--- config.mk ---
export PLATFORM = asap7
export DESIGN_NAME = inst_fetch_queue
export DESIGN_NICKNAME = d
export VERILOG_FILES = /design/src/rtl/inst_fetch_queue.sv
export SDC_FILE = /design/constraint.sdc
export NUM_CORES = 1
export LEC_CHECK = 0
export BUFFER_PORTS_ARGS = -buffer_cell BUFx2_ASAP7_75t_R
export CAP_MARGIN = 20
export CORE_UTILIZATION = 50
export CORNER = WC
export DETAILED_ROUTE_END_ITERATION = 6
export PLACE_DENSITY_LB_ADDON = 0.08
export SKIP_LAST_GASP = 1
export SLEW_MARGIN = 15
export SYNTH_ARGS = -nofsm -noshare
export SYNTH_HDL_FRONTEND = slang
export SYNTH_SLANG_ARGS = --single-unit
export TNS_END_PERCENT = 1
--- constraint.sdc ---
# times in ps, capacitances in fF
create_clock -name clk -period 955 [get_ports clk]
set_input_delay 0 -clock clk [delete_from_list [all_inputs] [get_ports clk]]
set_output_delay 0 -clock clk [all_outputs]
set_load 2 [all_outputs]
--- src/rtl/inst_fetch_queue.sv ---
// Instruction-fetch front end: owns the fetch PC, drives imem, and buffers
// fetched {pc, inst} pairs in a small FIFO that feeds decode over valid/ready.
// A downstream redirect flushes the FIFO and restarts fetch at an aligned target.
module inst_fetch_queue #(
    parameter int              XLEN        = 64,
    parameter logic [XLEN-1:0] RESET_PC    = '0,
    parameter int              QUEUE_DEPTH = 2
) (
    input  logic                             clk,
    input  logic                             reset,
    output logic [XLEN-1:0]                  imem_addr,
    input  logic [31:0]                      imem_inst,
    input  logic                             redirect_valid,
    input  logic [XLEN-1:0]                  redirect_pc,
    output logic                             inst_valid,
    input  logic                             inst_ready,
    output logic [31:0]                      inst_out,
    output logic [XLEN-1:0]                  inst_pc,
    output logic [$clog2(QUEUE_DEPTH+1)-1:0] queue_count
);

    localparam int PW = $clog2(QUEUE_DEPTH);
    localparam int CW = $clog2(QUEUE_DEPTH + 1);
    localparam logic [CW-1:0] DEPTH_C = CW'(QUEUE_DEPTH);

    logic [XLEN-1:0] fetch_pc;
    logic [PW-1:0]   rd_ptr;
    logic [PW-1:0]   wr_ptr;
    logic [CW-1:0]   count;
    logic [31:0]     q_inst [QUEUE_DEPTH];
    logic [XLEN-1:0] q_pc   [QUEUE_DEPTH];
    logic            deq;
    logic            enq;

    // Handshake decode; outputs only depend on flops, so ready/redirect never reach them.
    always_comb begin
        deq = (count != '0) && inst_ready;
        enq = !redirect_valid && ((count < DEPTH_C) || deq);
    end

    // Fetch PC, pointers and occupancy; redirect wins over any enqueue.
    always_ff @(posedge clk or negedge reset) begin
        if (!reset) begin
            fetch_pc <= RESET_PC;
            rd_ptr   <= '0;
            wr_ptr   <= '0;
            count    <= '0;
        end else if (redirect_valid) begin
            fetch_pc <= {redirect_pc[XLEN-1:2], 2'b00};
            rd_ptr   <= '0;
            wr_ptr   <= '0;
            count    <= '0;
        end else begin
            if (enq) begin
                fetch_pc <= fetch_pc + XLEN'(4);
                wr_ptr   <= wr_ptr + PW'(1);
            end
            if (deq) begin
                rd_ptr <= rd_ptr + PW'(1);
            end
            if (enq && !deq) begin
                count <= count + CW'(1);
            end else if (deq && !enq) begin
                count <= count - CW'(1);
            end
        end
    end

    // Entry storage; contents are don't-care while the slot is unoccupied.
    always_ff @(posedge clk) begin
        if (enq) begin
            q_inst[wr_ptr] <= imem_inst;
            q_pc[wr_ptr]   <= fetch_pc;
        end
    end

    // Head presentation, zeroed when empty so stale entries never leak out.
    always_comb begin
        imem_addr   = fetch_pc;
        queue_count = count;
        inst_valid  = (count != '0);
        inst_out    = inst_valid ? q_inst[rd_ptr] : 32'd0;
        inst_pc     = inst_valid ? q_pc[rd_ptr]   : '0;
    end

endmodule

* After elaboration in Yosys (flattened, before gate mapping)
Memories as Yosys holds them, arrays and structs flattened. Cells that the tools add are included.
Word-level totals: bits in registers 68, bits in writable memories 192, bits of input ports 100, output and inout port bits 163, logic and storage cells 37, memories 2
Memories:
- q_pc | depth 2, width 64, read ports 1, clocked after Yosys merged registers in 0, wr ports 1, RTL line 31 | logic [XLEN-1:0] q_pc [QUEUE_DEPTH];
- q_inst | depth 2, width 32, read ports 1, clocked after Yosys merged registers in 0, wr ports 1, RTL line 30 | logic [31:0] q_inst [QUEUE_DEPTH];
Operators by class: add/sub/neg operators 5, order comparisons 1, muxes and demuxes 13, reduce and logical (&&, ||, !) cells 12
Operators with widths (count):
- 2-to-1 mux 64 bit | 3
- adder 64 x 3 -> 64 bit (second input constant) | 1
- 2-to-1 mux 32 bit | 1
- 2-to-1 mux 1 bit | 6
- 2-to-1 mux 2 bit | 3
- nonzero test 2 bit | 3
- logical AND 1 bit | 4
- logical NOT 1 bit | 3
- nonzero test 3 bit | 1
- adder 1 bit (second input constant) | 2
- adder 2 x 1 -> 2 bit (second input constant) | 1
- < comparator 2 bit (second input constant) | 1
- subtractor 2 x 1 -> 2 bit (second input constant) | 1
- logical OR 1 bit | 1

* Depth between registers and ports, before layout
Gate-level depths: netlist of the first run.
depth after elaboration 9, depth in mapped cells 8, mapped depth without buffers 5

* Worst setup path after synthesis of the first run
No wires, ideal clock.
path kind reg-to-reg, from reg fetch_pc[36] (netlist: imem_addr[36]), to reg fetch_pc[40] (netlist: imem_addr[40]), library setup time 10.6 ps, arrival time 515.8 ps, setup slack 428.6 ps, stages on the path, launching flop included 8, buffers on the path 2, period minus slack after synthesis 526.4 ps, cells stage by stage DFFASRHQNx1 -> OR4x1 -> BUFx6f -> OR5x1 -> OR5x1 -> OR3x1 -> OA211x2 -> BUFx6f
On the way: word-level cells in the longest chain between the ends 3
RTL lines:
- from (decl) | RTL line 26 | logic [XLEN-1:0] fetch_pc;
- from (signal assigned) | RTL line 49 | fetch_pc <= {redirect_pc[XLEN-1:2], 2'b00};
- from (signal assigned) | RTL line 55 | fetch_pc <= fetch_pc + XLEN'(4);
- adder 64 x 3 -> 64 bit | RTL line 55
- 2-to-1 mux 64 bit | RTL line 54 | if (enq) begin
- 2-to-1 mux 64 bit | RTL line 48 | end else if (redirect_valid) begin
Every way passes these cells. The select of a mux whose other input is x is not followed. A chain may end at the register's enable or synchronous reset.

* Worst setup path after layout of the first run
from reg count[1] (netlist: queue_count[1]), to out inst_pc[43]
On the way: word-level cells in the longest chain between the ends 2
RTL lines:
- from (decl) | RTL line 29 | logic [CW-1:0] count;
- from (signal assigned) | RTL line 62 | count <= count + CW'(1);
- from (signal assigned) | RTL line 64 | count <= count - CW'(1);
- nonzero test 2 bit | RTL line 81 | inst_valid = (count != '0);
- 2-to-1 mux 64 bit | RTL line 83 | inst_pc = inst_valid ? q_pc[rd_ptr] : '0;
- to (decl) | RTL line 18 | output logic [XLEN-1:0] inst_pc,
Every way passes these cells.

==> flow_metrics.tcl, run 1 <==
set metrics [dict create \
    status "completed" \
    post_drt_via_cell_ratio 6.97 \
    synth-seq-cells 254 \
    area_delta_synth_final_pct 27.0 \
    syn_avg_cell_area_um2 0.125 \
    cts.repair.resized 0 \
    postRouteAntennaNets 0 \
    cts_root_buf "BUFx4" \
    end_kind "primary output" \
    relSlewSlack_pct 20.8 \
    fin_cells 2353 \
    grt_use_total_pct 12.2 \
    switchingPower_w 0.000234 \
    synth_area_leaders "DFFHQNx1, DFFASRHQNx1, NAND2x1" \
    critPathMaxFanout 46 \
    cp.required_ps 955 \
    wl_mm 4.98 \
    htreeDepth 2 \
    cts.sinks 254 \
    rsz0062_at_grt "no" \
    start_util_pct 50.5 \
    synth-seq-area-share_pct 40.6 \
    period_share_pct 70.4 \
    num-fill-cells 2187 \
    postLayoutCellArea_um2 250 \
    layout-drive-gt1-share_pct 52.7 \
    grt_pass1_vias 14978 \
    chipHeight_um 21.8 \
    leakagePower_nw 2730 \
    max_freq_mhz 1490 \
    hold_path_class "input pin to flop" \
    drc_errors 0 \
    syn-cell-area_um2 197 \
    port_buffers 256 \
    synth.largest_area_cell "DFFHQNx1" \
    intPower_w 0.000569 \
    ir_drop_mv 1.08 \
    syn-instance-count 1573 \
    firstDrtPassIters 4 \
    rows 73 \
    maxCapViolCount 0 \
    power.total_w 0.000806 \
    clock_path_buffers 3 \
    clk_pin_slew_worst_paths_ps 22 \
    place_hpwl_mm 3.22 \
    grt_first_pass_wirelength_mm 7.63 \
    powerDensity_nw_per_um2 3230 \
    pin_count 263 \
    numCtsBuffers 34 \
    hold_violations 0 \
    setup_ws_ps 283 \
    dp_slack_ps 338 \
    cts_tree "built" \
    period_needed_ps 672 \
    worstSetupPathType "flop to primary output" \
    nets 2283 \
    cp.arrival_ps 672 \
    grt_max_degree 94 \
    netSwitchingFraction_pct 29.1 \
    start_kind "flop" \
    synth.distinct_cells 39 \
    core_um2 390 \
    tightest_slew_ps 253 \
    diodes 0 \
    gp_congestion 0.582 \
    via_count 16407 \
    setup_viol 0 \
    first_iter_violations 266 \
    dieArea_um2 477 \
    insertion_delay_ps 140 \
    async_reset_ff_share_pct 26.0 \
    yosysWarnings 1 \
    netlist.area_leader.share_pct 27.9 \
    dp.cells 1838 \
    placed_cell_area_um2 208 \
    drv_slew 0 \
    clkPwrFrac_pct 25.7 \
    grt-ovfl-total 0 \
    combPwrFrac_pct 30.7 \
    fin_setup_tns_ps 0 \
    ys.flop_type "DFFHQNx1" \
    die_x_um 21.8 \
    wl_per_cell_um 2.12 \
    final.setup_skew_ps 9.38 \
    seq_power_share_pct 43.6 \
]
-- sequential cells by signal, indices dropped and copies added, names as in the netlist --
name         count
imem_addr       62
q_inst          64
q_pc           124
queue_count      2
rd_ptr           1
wr_ptr           1
-- timing repair --
item / in CTS / in global routing
setup buffers: 0 / 0
hold endpoints to repair: 165 / 43
hold buffers: 381 / 72
-- power groups by stage --
stage                     logic (W)  clock network (W)  registers (W)
after floorplan            0.000190                  0       0.000350
after global placement     0.000212                  0       0.000357
after detailed placement   0.000213                  0       0.000358
after CTS                  0.000242           0.000209       0.000351
after global routing       0.000261           0.000219       0.000354
final                      0.000248           0.000207       0.000351
-- cells in the mapped netlist (7+ instances only) --
master / instances
NAND2x1: 228
BUFx2: 211
DFFHQNx1: 188
INVx1: 168
OA21x2: 135
AO21x1: 104
OA211x2: 104
AND2x2: 73
DFFASRHQNx1: 66
OR4x1: 59
NOR2x1: 42
OR3x1: 40
XNOR2x2: 26
OR2x2: 22
OR5x1: 22
OAI21x1: 17
AO22x1: 13
AND3x1: 9
BUFx3: 7
-- placed cells by master (no fill, tap or decap), types with 4 or more instances in the layout --
master       synthesis  layout
AND2x2              73      73
AND3x1               9       9
AO21x1             104     104
AO22x1              13      13
AO31x2               4       4
BUFx2              211     730
BUFx3                7       4
BUFx4                0       5
BUFx4f               1       6
BUFx5                0       6
BUFx8                0      32
DFFASRHQNx1         66      66
DFFHQNx1           188     188
INVx1              168     167
NAND2x1            228     228
NOR2x1              42      42
OA211x2            104     104
OA21x2             135     135
OAI21x1             17      17
OR2x2               22      22
OR3x1               40      40
OR4x1               59      59
OR4x2                5       5
OR5x1               22      22
TIEHIx1              1      66
TIELOx1              1       4
XNOR2x2             26      26
-- worst paths after layout --
kind / end / slack (ps) / from / depth (start not counted)
setup reg to reg: imem_addr[28]$_DFFE_PN0P_ / 300 / queue_count[1]$_DFFE_PN0P_ / 7
hold reg to reg: q_inst[1][0]$_DFFE_PP_ / 97 / q_inst[1][0]$_DFFE_PP_ / 2
min in group asynchronous: imem_addr[17]$_DFFE_PN0P_ / 16 / reset / 7
max in group asynchronous: imem_addr[16]$_DFFE_PN0P_ / 791 / reset / 8
hold / removal: imem_addr[62]$_DFFE_PN0P_ / 14 / redirect_pc[62] / 6
setup / recovery: inst_pc[43] / 283 / queue_count[1]$_DFFE_PN0P_ / 4
-- metrics by stage --
stage	hold WS (ps)	utilization, %
detailed placement	33.2	53.3
finish	13.6	64.1
CTS	-71.4	62.5
global placement	35.2	53.3
global route	0.0860	64.1
floorplan	-28.2	-
-- final cells by class --
cell class / instances / area, um^2 / share of cell area [%]
clock buffer: 58 / 7.90 / 3.17
clock inverter: 2 / 0.190 / 0.0759
inverter: 168 / 7.38 / 2.96
multi-input combinational: 927 / 92.8 / 37.2
sequential: 254 / 79.8 / 32.0
tap: 146 / 4.26 / 1.71
tie: 70 / 3.06 / 1.23
timing repair buffer: 728 / 54.2 / 21.7
-- metal layers --
metal / routed length (um) / vias up / GRT usage (%)
M4: 522 / 209 / 3.48
M3: 2330 / 1062 / 24.0
M5: 193 / 2 / 3.43
M1: - / 6289 / -
M7: 0 / - / 0
M2: 1930 / 8845 / 29.0
M6: 0 / 0 / 0
-- critical path, stage by stage, from the launching register on --
cell and delay [ps]:
DFFASRHQNx1 126, NAND2x1 122, BUFx2 154, OA211x2 75, BUFx2 35
-- kinds of logic after synthesis --
group	synth area share (%)
xor gates and xnor gates	2.12
and+or+nand+nor	23.7
DFF	40.6
buffers and inverters	12.2
AOI/OAI and AO/OA	21.4
other	0.0445
Power figures use the tool's default switching activity.
==> run 2, diff against run 1 <==
==> constraint.sdc (replaced) <==
# times in ps, capacitances in fF
create_clock -name clk -period 690 [get_ports clk]
set_input_delay 0 -clock clk [delete_from_list [all_inputs] [get_ports clk]]
set_output_delay 0 -clock clk [all_outputs]
set_load 2 [all_outputs]
==> run 2 against run 1 <==
Cell count increased by 0.34%. Hold slack got worse by 6.4 ps. Clock-buffer cell count increased by 1. Largest cell class unchanged. Total power increased by 40%. Clock power increased by 45%. Sequential power increased by 38%. Flip-flop and latch count unchanged.
==> flow_metrics.tcl, run 2 (same netlist as run 1, synthesis figures left out) <==
set metrics [dict create \
    most-common-layout-cells "BUFx2, NAND2x1, DFFHQNx1" \
    critPathMostFrequentCell "OR4x1" \
    period_share_pct 90.0 \
    power.total_w 0.00113 \
    port_buffers 256 \
    grt_pass1_vias 14854 \
    insertion_delay_ps 139 \
    critPathMaxFanout 30 \
    grt-ovfl-total 0 \
    ir_drop_mv 1.48 \
    pin_count 263 \
    max_stage_delay_ps 110 \
    postRouteAntennaNets 0 \
    fin_setup_tns_ps 0 \
    dr_wl_m4_um 543 \
    core_um2 390 \
    fin_cells 2361 \
    gp_congestion 0.585 \
    htreeDepth 2 \
    leakagePower_nw 2770 \
    area_delta_synth_final_pct 27.8 \
    top_register "q_pc" \
    grt_first_pass_wirelength_mm 7.65 \
    setup_viol 0 \
    num-fill-cells 2115 \
    place_hpwl_mm 3.24 \
    routedLengthm2_mm 1.93 \
    utilization_pct 64.5 \
    rows 73 \
    diodes 0 \
    end_kind "flop" \
    dieArea_um2 477 \
    hold_path_class "input pin to flop" \
    cp_slowest_cell "DFFASRHQNx1" \
    dp.cells 1845 \
    maxCapViolCount 0 \
    via_count 16341 \
    grt_use_total_pct 12.2 \
    powerDensity_nw_per_um2 4500 \
    layout-drive-gt1-share_pct 52.9 \
    whs_ps 7.16 \
    final_common_cell "BUFx2" \
    clock_path_buffers 3 \
    period_needed_ps 621 \
    chipHeight_um 21.8 \
    grt_max_degree 101 \
    numCtsBuffers 35 \
    start_util_pct 50.5 \
    clk_pin_slew_worst_paths_ps 23 \
    rsz0062_at_grt "no" \
    cts.sinks 254 \
    hold_violations 0 \
    wl_mm 5.00 \
    largest_reg_flops 124 \
    final.setup_skew_ps 11.3 \
    cp.arrival_ps 750 \
    firstDrtPassIters 4 \
    first_iter_violations 240 \
    drv_slew 0 \
    m3_wirelength_mm 2.34 \
    post_drt_via_cell_ratio 6.92 \
    cts_root_buf "BUFx4" \
    path_cells "OR4x1 > OR3x1 > BUFx2 > OR4x1 > OR4x1 > OA211x2 > BUFx2" \
    cts_tree "built" \
    tightest_slew_ps 252 \
    max_freq_mhz 1610 \
    status "completed" \
    post-cts-setup-buffer-count 0 \
    cp.required_ps 819 \
    relSlewSlack_pct 21.3 \
    wl_per_cell_um 2.12 \
    ctsHoldBuffers 382 \
    drc_errors 0 \
    worstSetupPathType "flop to flop" \
    nets 2291 \
    die_x_um 21.8 \
    start_kind "flop" \
]
-- run 2: cell count changes in the layout (fill, tap and decap cells not counted), sizes merged --
| cell | before | now |
|---|---|---|
| BUF | 786 | 794 |
-- run 2: layout make-up --
class                   count  area, um^2  share of cell area (%)
inverters                 168        7.38                    2.93
repair buffers            735        55.5                    22.1
clock buffers              59        8.30                    3.30
multi-input cells         927        92.8                    36.9
clock inverters             2       0.190                  0.0754
well taps                 146        4.26                    1.69
tie cells                  70        3.06                    1.22
flip-flops and latches    254        79.8                    31.8
-- run 2: final timing paths --
check	slack [ps]	endpoint	from	depth (start not counted)
worst min register to register	97	q_inst[1][12]$_DFFE_PP_	q_inst[1][12]$_DFFE_PP_	2
worst max register to register	69	imem_addr[55]$_DFFE_PN0P_	imem_addr[4]$_DFFE_PN0P_	7
max in group asynchronous	596	queue_count[0]$_DFFE_PN0P_	reset	7
worst min-delay path	7	queue_count[0]$_DFFE_PN0P_	redirect_valid	4
min in group asynchronous	20	imem_addr[35]$_DFFE_PN0P_	reset	8
worst max-delay path	69	imem_addr[55]$_DFFE_PN0P_	imem_addr[4]$_DFFE_PN0P_	7
-- run 2: through the flow --
| stage | setup slack [ps] | area, um^2 |
|---|---|---|
| 2_1_floorplan | 164 | 200 |
| 3_3_place_gp | 120 | 208 |
| 3_5_place_dp | 116 | 208 |
| 4_1_cts | 79.8 | 245 |
| 5_1_grt | 55.1 | 251 |
| 6_report | 68.9 | 251 |
-- run 2: routing by layer --
layer  up-vias  track usage, %
M6           0               0
M3        1067            23.8
M1        6305               -
M2        8752            29.1
M7           -               0
M4         213            3.59
M5           4            3.14
-- run 2: critical path: cells and delay by family (launching register included) --
kind,cells,cell delay (ps)
flops,1,110
buf+inv,2,106
compound gates,1,57
simple gates,4,321
-- run 2: power by group --
group	total [W]	leakage (nW)	switching, W	internal [W]
sequential	0.000485	750	0.0000481	0.000437
clock	0.000301	152	0.000127	0.000173
combinational	0.000346	1870	0.000152	0.000192
==> run 3, diff against run 2 <==
--- a/config.mk
+++ b/config.mk
@@ -7,7 +7,8 @@
 export LEC_CHECK = 0
 export BUFFER_PORTS_ARGS = -buffer_cell BUFx2_ASAP7_75t_R
 export CAP_MARGIN = 20
-export CORE_UTILIZATION = 50
+export CORE_MARGIN = 2
+export CORE_UTILIZATION = 35
 export CORNER = WC
 export DETAILED_ROUTE_END_ITERATION = 6
 export PLACE_DENSITY_LB_ADDON = 0.08
==> run 3 against run 2 <==
Setup slack lost 2.3 ps. Cell count decreased by 3.6%. Die area grew 61%. Non-clock buffer count is 84 lower. Global-route usage decreased by 3.7 points. Maximum frequency shrank 0.38%. Sequential share of layout area is 0.98 points higher. Combinational power decreased by 2%. Critical path depth stayed put. Register-to-register slack got worse by 2 ps. Cell area is 3.0% lower.
==> flow_metrics.tcl, run 3 (same netlist as run 1, synthesis figures left out) <==
set metrics [dict create \
    critical_path_buf_inv_count 2 \
    via_count 15580 \
    cp_slowest_cell "DFFASRHQNx1" \
    fin_setup_tns_ps 0 \
    period_share_pct 90.4 \
    leakagePower_nw 2660 \
    nets 2190 \
    grt_pass1_vias 14176 \
    hp-start "redirect_pc[55]" \
    area_delta_synth_final_pct 24.0 \
    wl_mm 5.58 \
    maxCapViolCount 0 \
    start_kind "flop" \
    wl_per_cell_um 2.45 \
    cts_tree "built" \
    grt-ovfl-total 0 \
    post_drt_via_cell_ratio 6.85 \
    min_path_cells 5 \
    cts_root_buf "BUFx8" \
    most-common-layout-cells "BUFx2, NAND2x1, DFFHQNx1" \
    cpLargestDelayFamily "simple AND/OR/NAND/NOR gates" \
    final.setup_skew_ps 11.8 \
    rows 87 \
    gp_congestion 0.570 \
    critPathMostFrequentCell "OR4x1" \
    utilization_pct 44.0 \
    pin_count 263 \
    post-cts-setup-buffer-count 0 \
    max_freq_mhz 1600 \
    clk_pin_slew_worst_paths_ps 23 \
    cp.required_ps 803 \
    htreeDepth 1 \
    end_kind "flop" \
    rsz0062_at_grt "no" \
    tightest_slew_ps 269 \
    hold_violations 0 \
    ctsHoldBuffers 366 \
    relSlewSlack_pct 15.8 \
    largest_reg_flops 124 \
    holdPathEnd "imem_addr[55]$_DFFE_PN0P_" \
    grt_first_pass_wirelength_mm 8.34 \
    setup_viol 0 \
    dieArea_um2 767 \
    r2r-end "imem_addr[55]$_DFFE_PN0P_" \
    grt_max_degree 94 \
    grt_use_total_pct 8.47 \
    chipHeight_um 27.7 \
    final_common_cell "BUFx2" \
    status "completed" \
    port_buffers 256 \
    ir_drop_mv 1.48 \
    cp.arrival_ps 736 \
    ff2ff_setup_slack_ps 67 \
    worstSetupPathType "flop to flop" \
    drv_slew 0 \
    start_util_pct 35.5 \
    path_cells "OR4x1 > OR3x1 > BUFx2 > OR4x1 > OR4x1 > OA211x2 > BUFx2" \
    core_um2 554 \
    diodes 0 \
    insertion_delay_ps 127 \
    clock_path_buffers 3 \
    power.total_w 0.00110 \
    place_hpwl_mm 3.85 \
    hold_path_class "input pin to flop" \
    drc_errors 0 \
    period_needed_ps 623 \
    numCtsBuffers 18 \
    layout-drive-gt1-share_pct 50.4 \
    fin_cells 2275 \
    postRouteAntennaNets 0 \
    firstDrtPassIters 4 \
    powerDensity_nw_per_um2 4530 \
    die_x_um 27.7 \
    r2r_start "imem_addr[4]$_DFFE_PN0P_" \
    dp.cells 1871 \
    first_iter_violations 311 \
    ff2ff_path_depth 7 \
    top_register "q_pc" \
    max_stage_delay_ps 109 \
    critPathMaxFanout 30 \
    cts.sinks 254 \
]
## run 3: changes by cell type in the layout (fill, tap and decap cells not counted), moves of 2 or more
cell,previous run,this run
BUFx2,731,635
BUFx8,31,3
BUFx16f,0,18
BUFx4,6,0
BUFx10,5,1
BUFx24,3,0
BUFx3,4,6
## run 3: power breakdown
part / total [W] / internal, W / leakage [nW] / switching (W)
clock: 0.000280 / 0.000149 / 141 / 0.000131
sequential: 0.000486 / 0.000437 / 750 / 0.0000480
combinational: 0.000338 / 0.000184 / 1770 / 0.000152
total: 0.00110 / 0.000770 / 2660 / 0.000331
## run 3: worst reg2reg max path, stage delays in order, from the launching register on
cell and delay [ps]:
DFFASRHQNx1 109, OR4x1 108, OR3x1 62, BUFx2 78, OR4x1 106, OR4x1 61, OA211x2 58, BUFx2 31
## run 3: area by class of cell
type | instances | area (um^2)
tie cells | 70 | 3.06
multi-input cells | 927 | 92.8
clock buffers | 25 | 6.23
well taps | 174 | 5.07
repair buffers | 651 | 48.9
inverters | 168 | 7.39
fillers | 3041 | 310
clock inverters | 6 | 0.569
flip-flops and latches | 254 | 79.8
## run 3: metrics by stage
| step | setup slack [ps] | hold WS (ps) | instance area [um^2] |
|---|---|---|---|
| finish | 66.5 | 7.08 | 244 |
| detailed placement | 111 | 35.7 | 209 |
| global placement | 115 | 37.4 | 209 |
| CTS | 73.1 | 0.0254 | 243 |
| floorplan | 164 | -28.2 | 200 |
| global route | 53.8 | 0.820 | 244 |
## run 3: metal layers
layer,part of all wire [%],track usage (%),wire length (um),vias to the layer above
M7,0,0,0,-
M6,0,0,0,0
M5,3.2,1.57,177,4
M4,8.4,2.70,466,179
M3,45,16.2,2490,718
M2,44,20.8,2440,8589
M1,-,-,-,6090
## run 3: worst max path at each step
stage / from / to / slack, ps / cells past startpoint
after global placement: imem_addr[4]$_DFFE_PN0P_ / imem_addr[42]$_DFFE_PN0P_ / 115 / 6
after floorplan: imem_addr[36]$_DFFE_PN0P_ / imem_addr[40]$_DFFE_PN0P_ / 164 / 7
after global routing: imem_addr[4]$_DFFE_PN0P_ / imem_addr[55]$_DFFE_PN0P_ / 54 / 7
after detailed placement: imem_addr[4]$_DFFE_PN0P_ / imem_addr[42]$_DFFE_PN0P_ / 111 / 6
after CTS: imem_addr[4]$_DFFE_PN0P_ / imem_addr[42]$_DFFE_PN0P_ / 73 / 7
final: imem_addr[4]$_DFFE_PN0P_ / imem_addr[55]$_DFFE_PN0P_ / 67 / 7
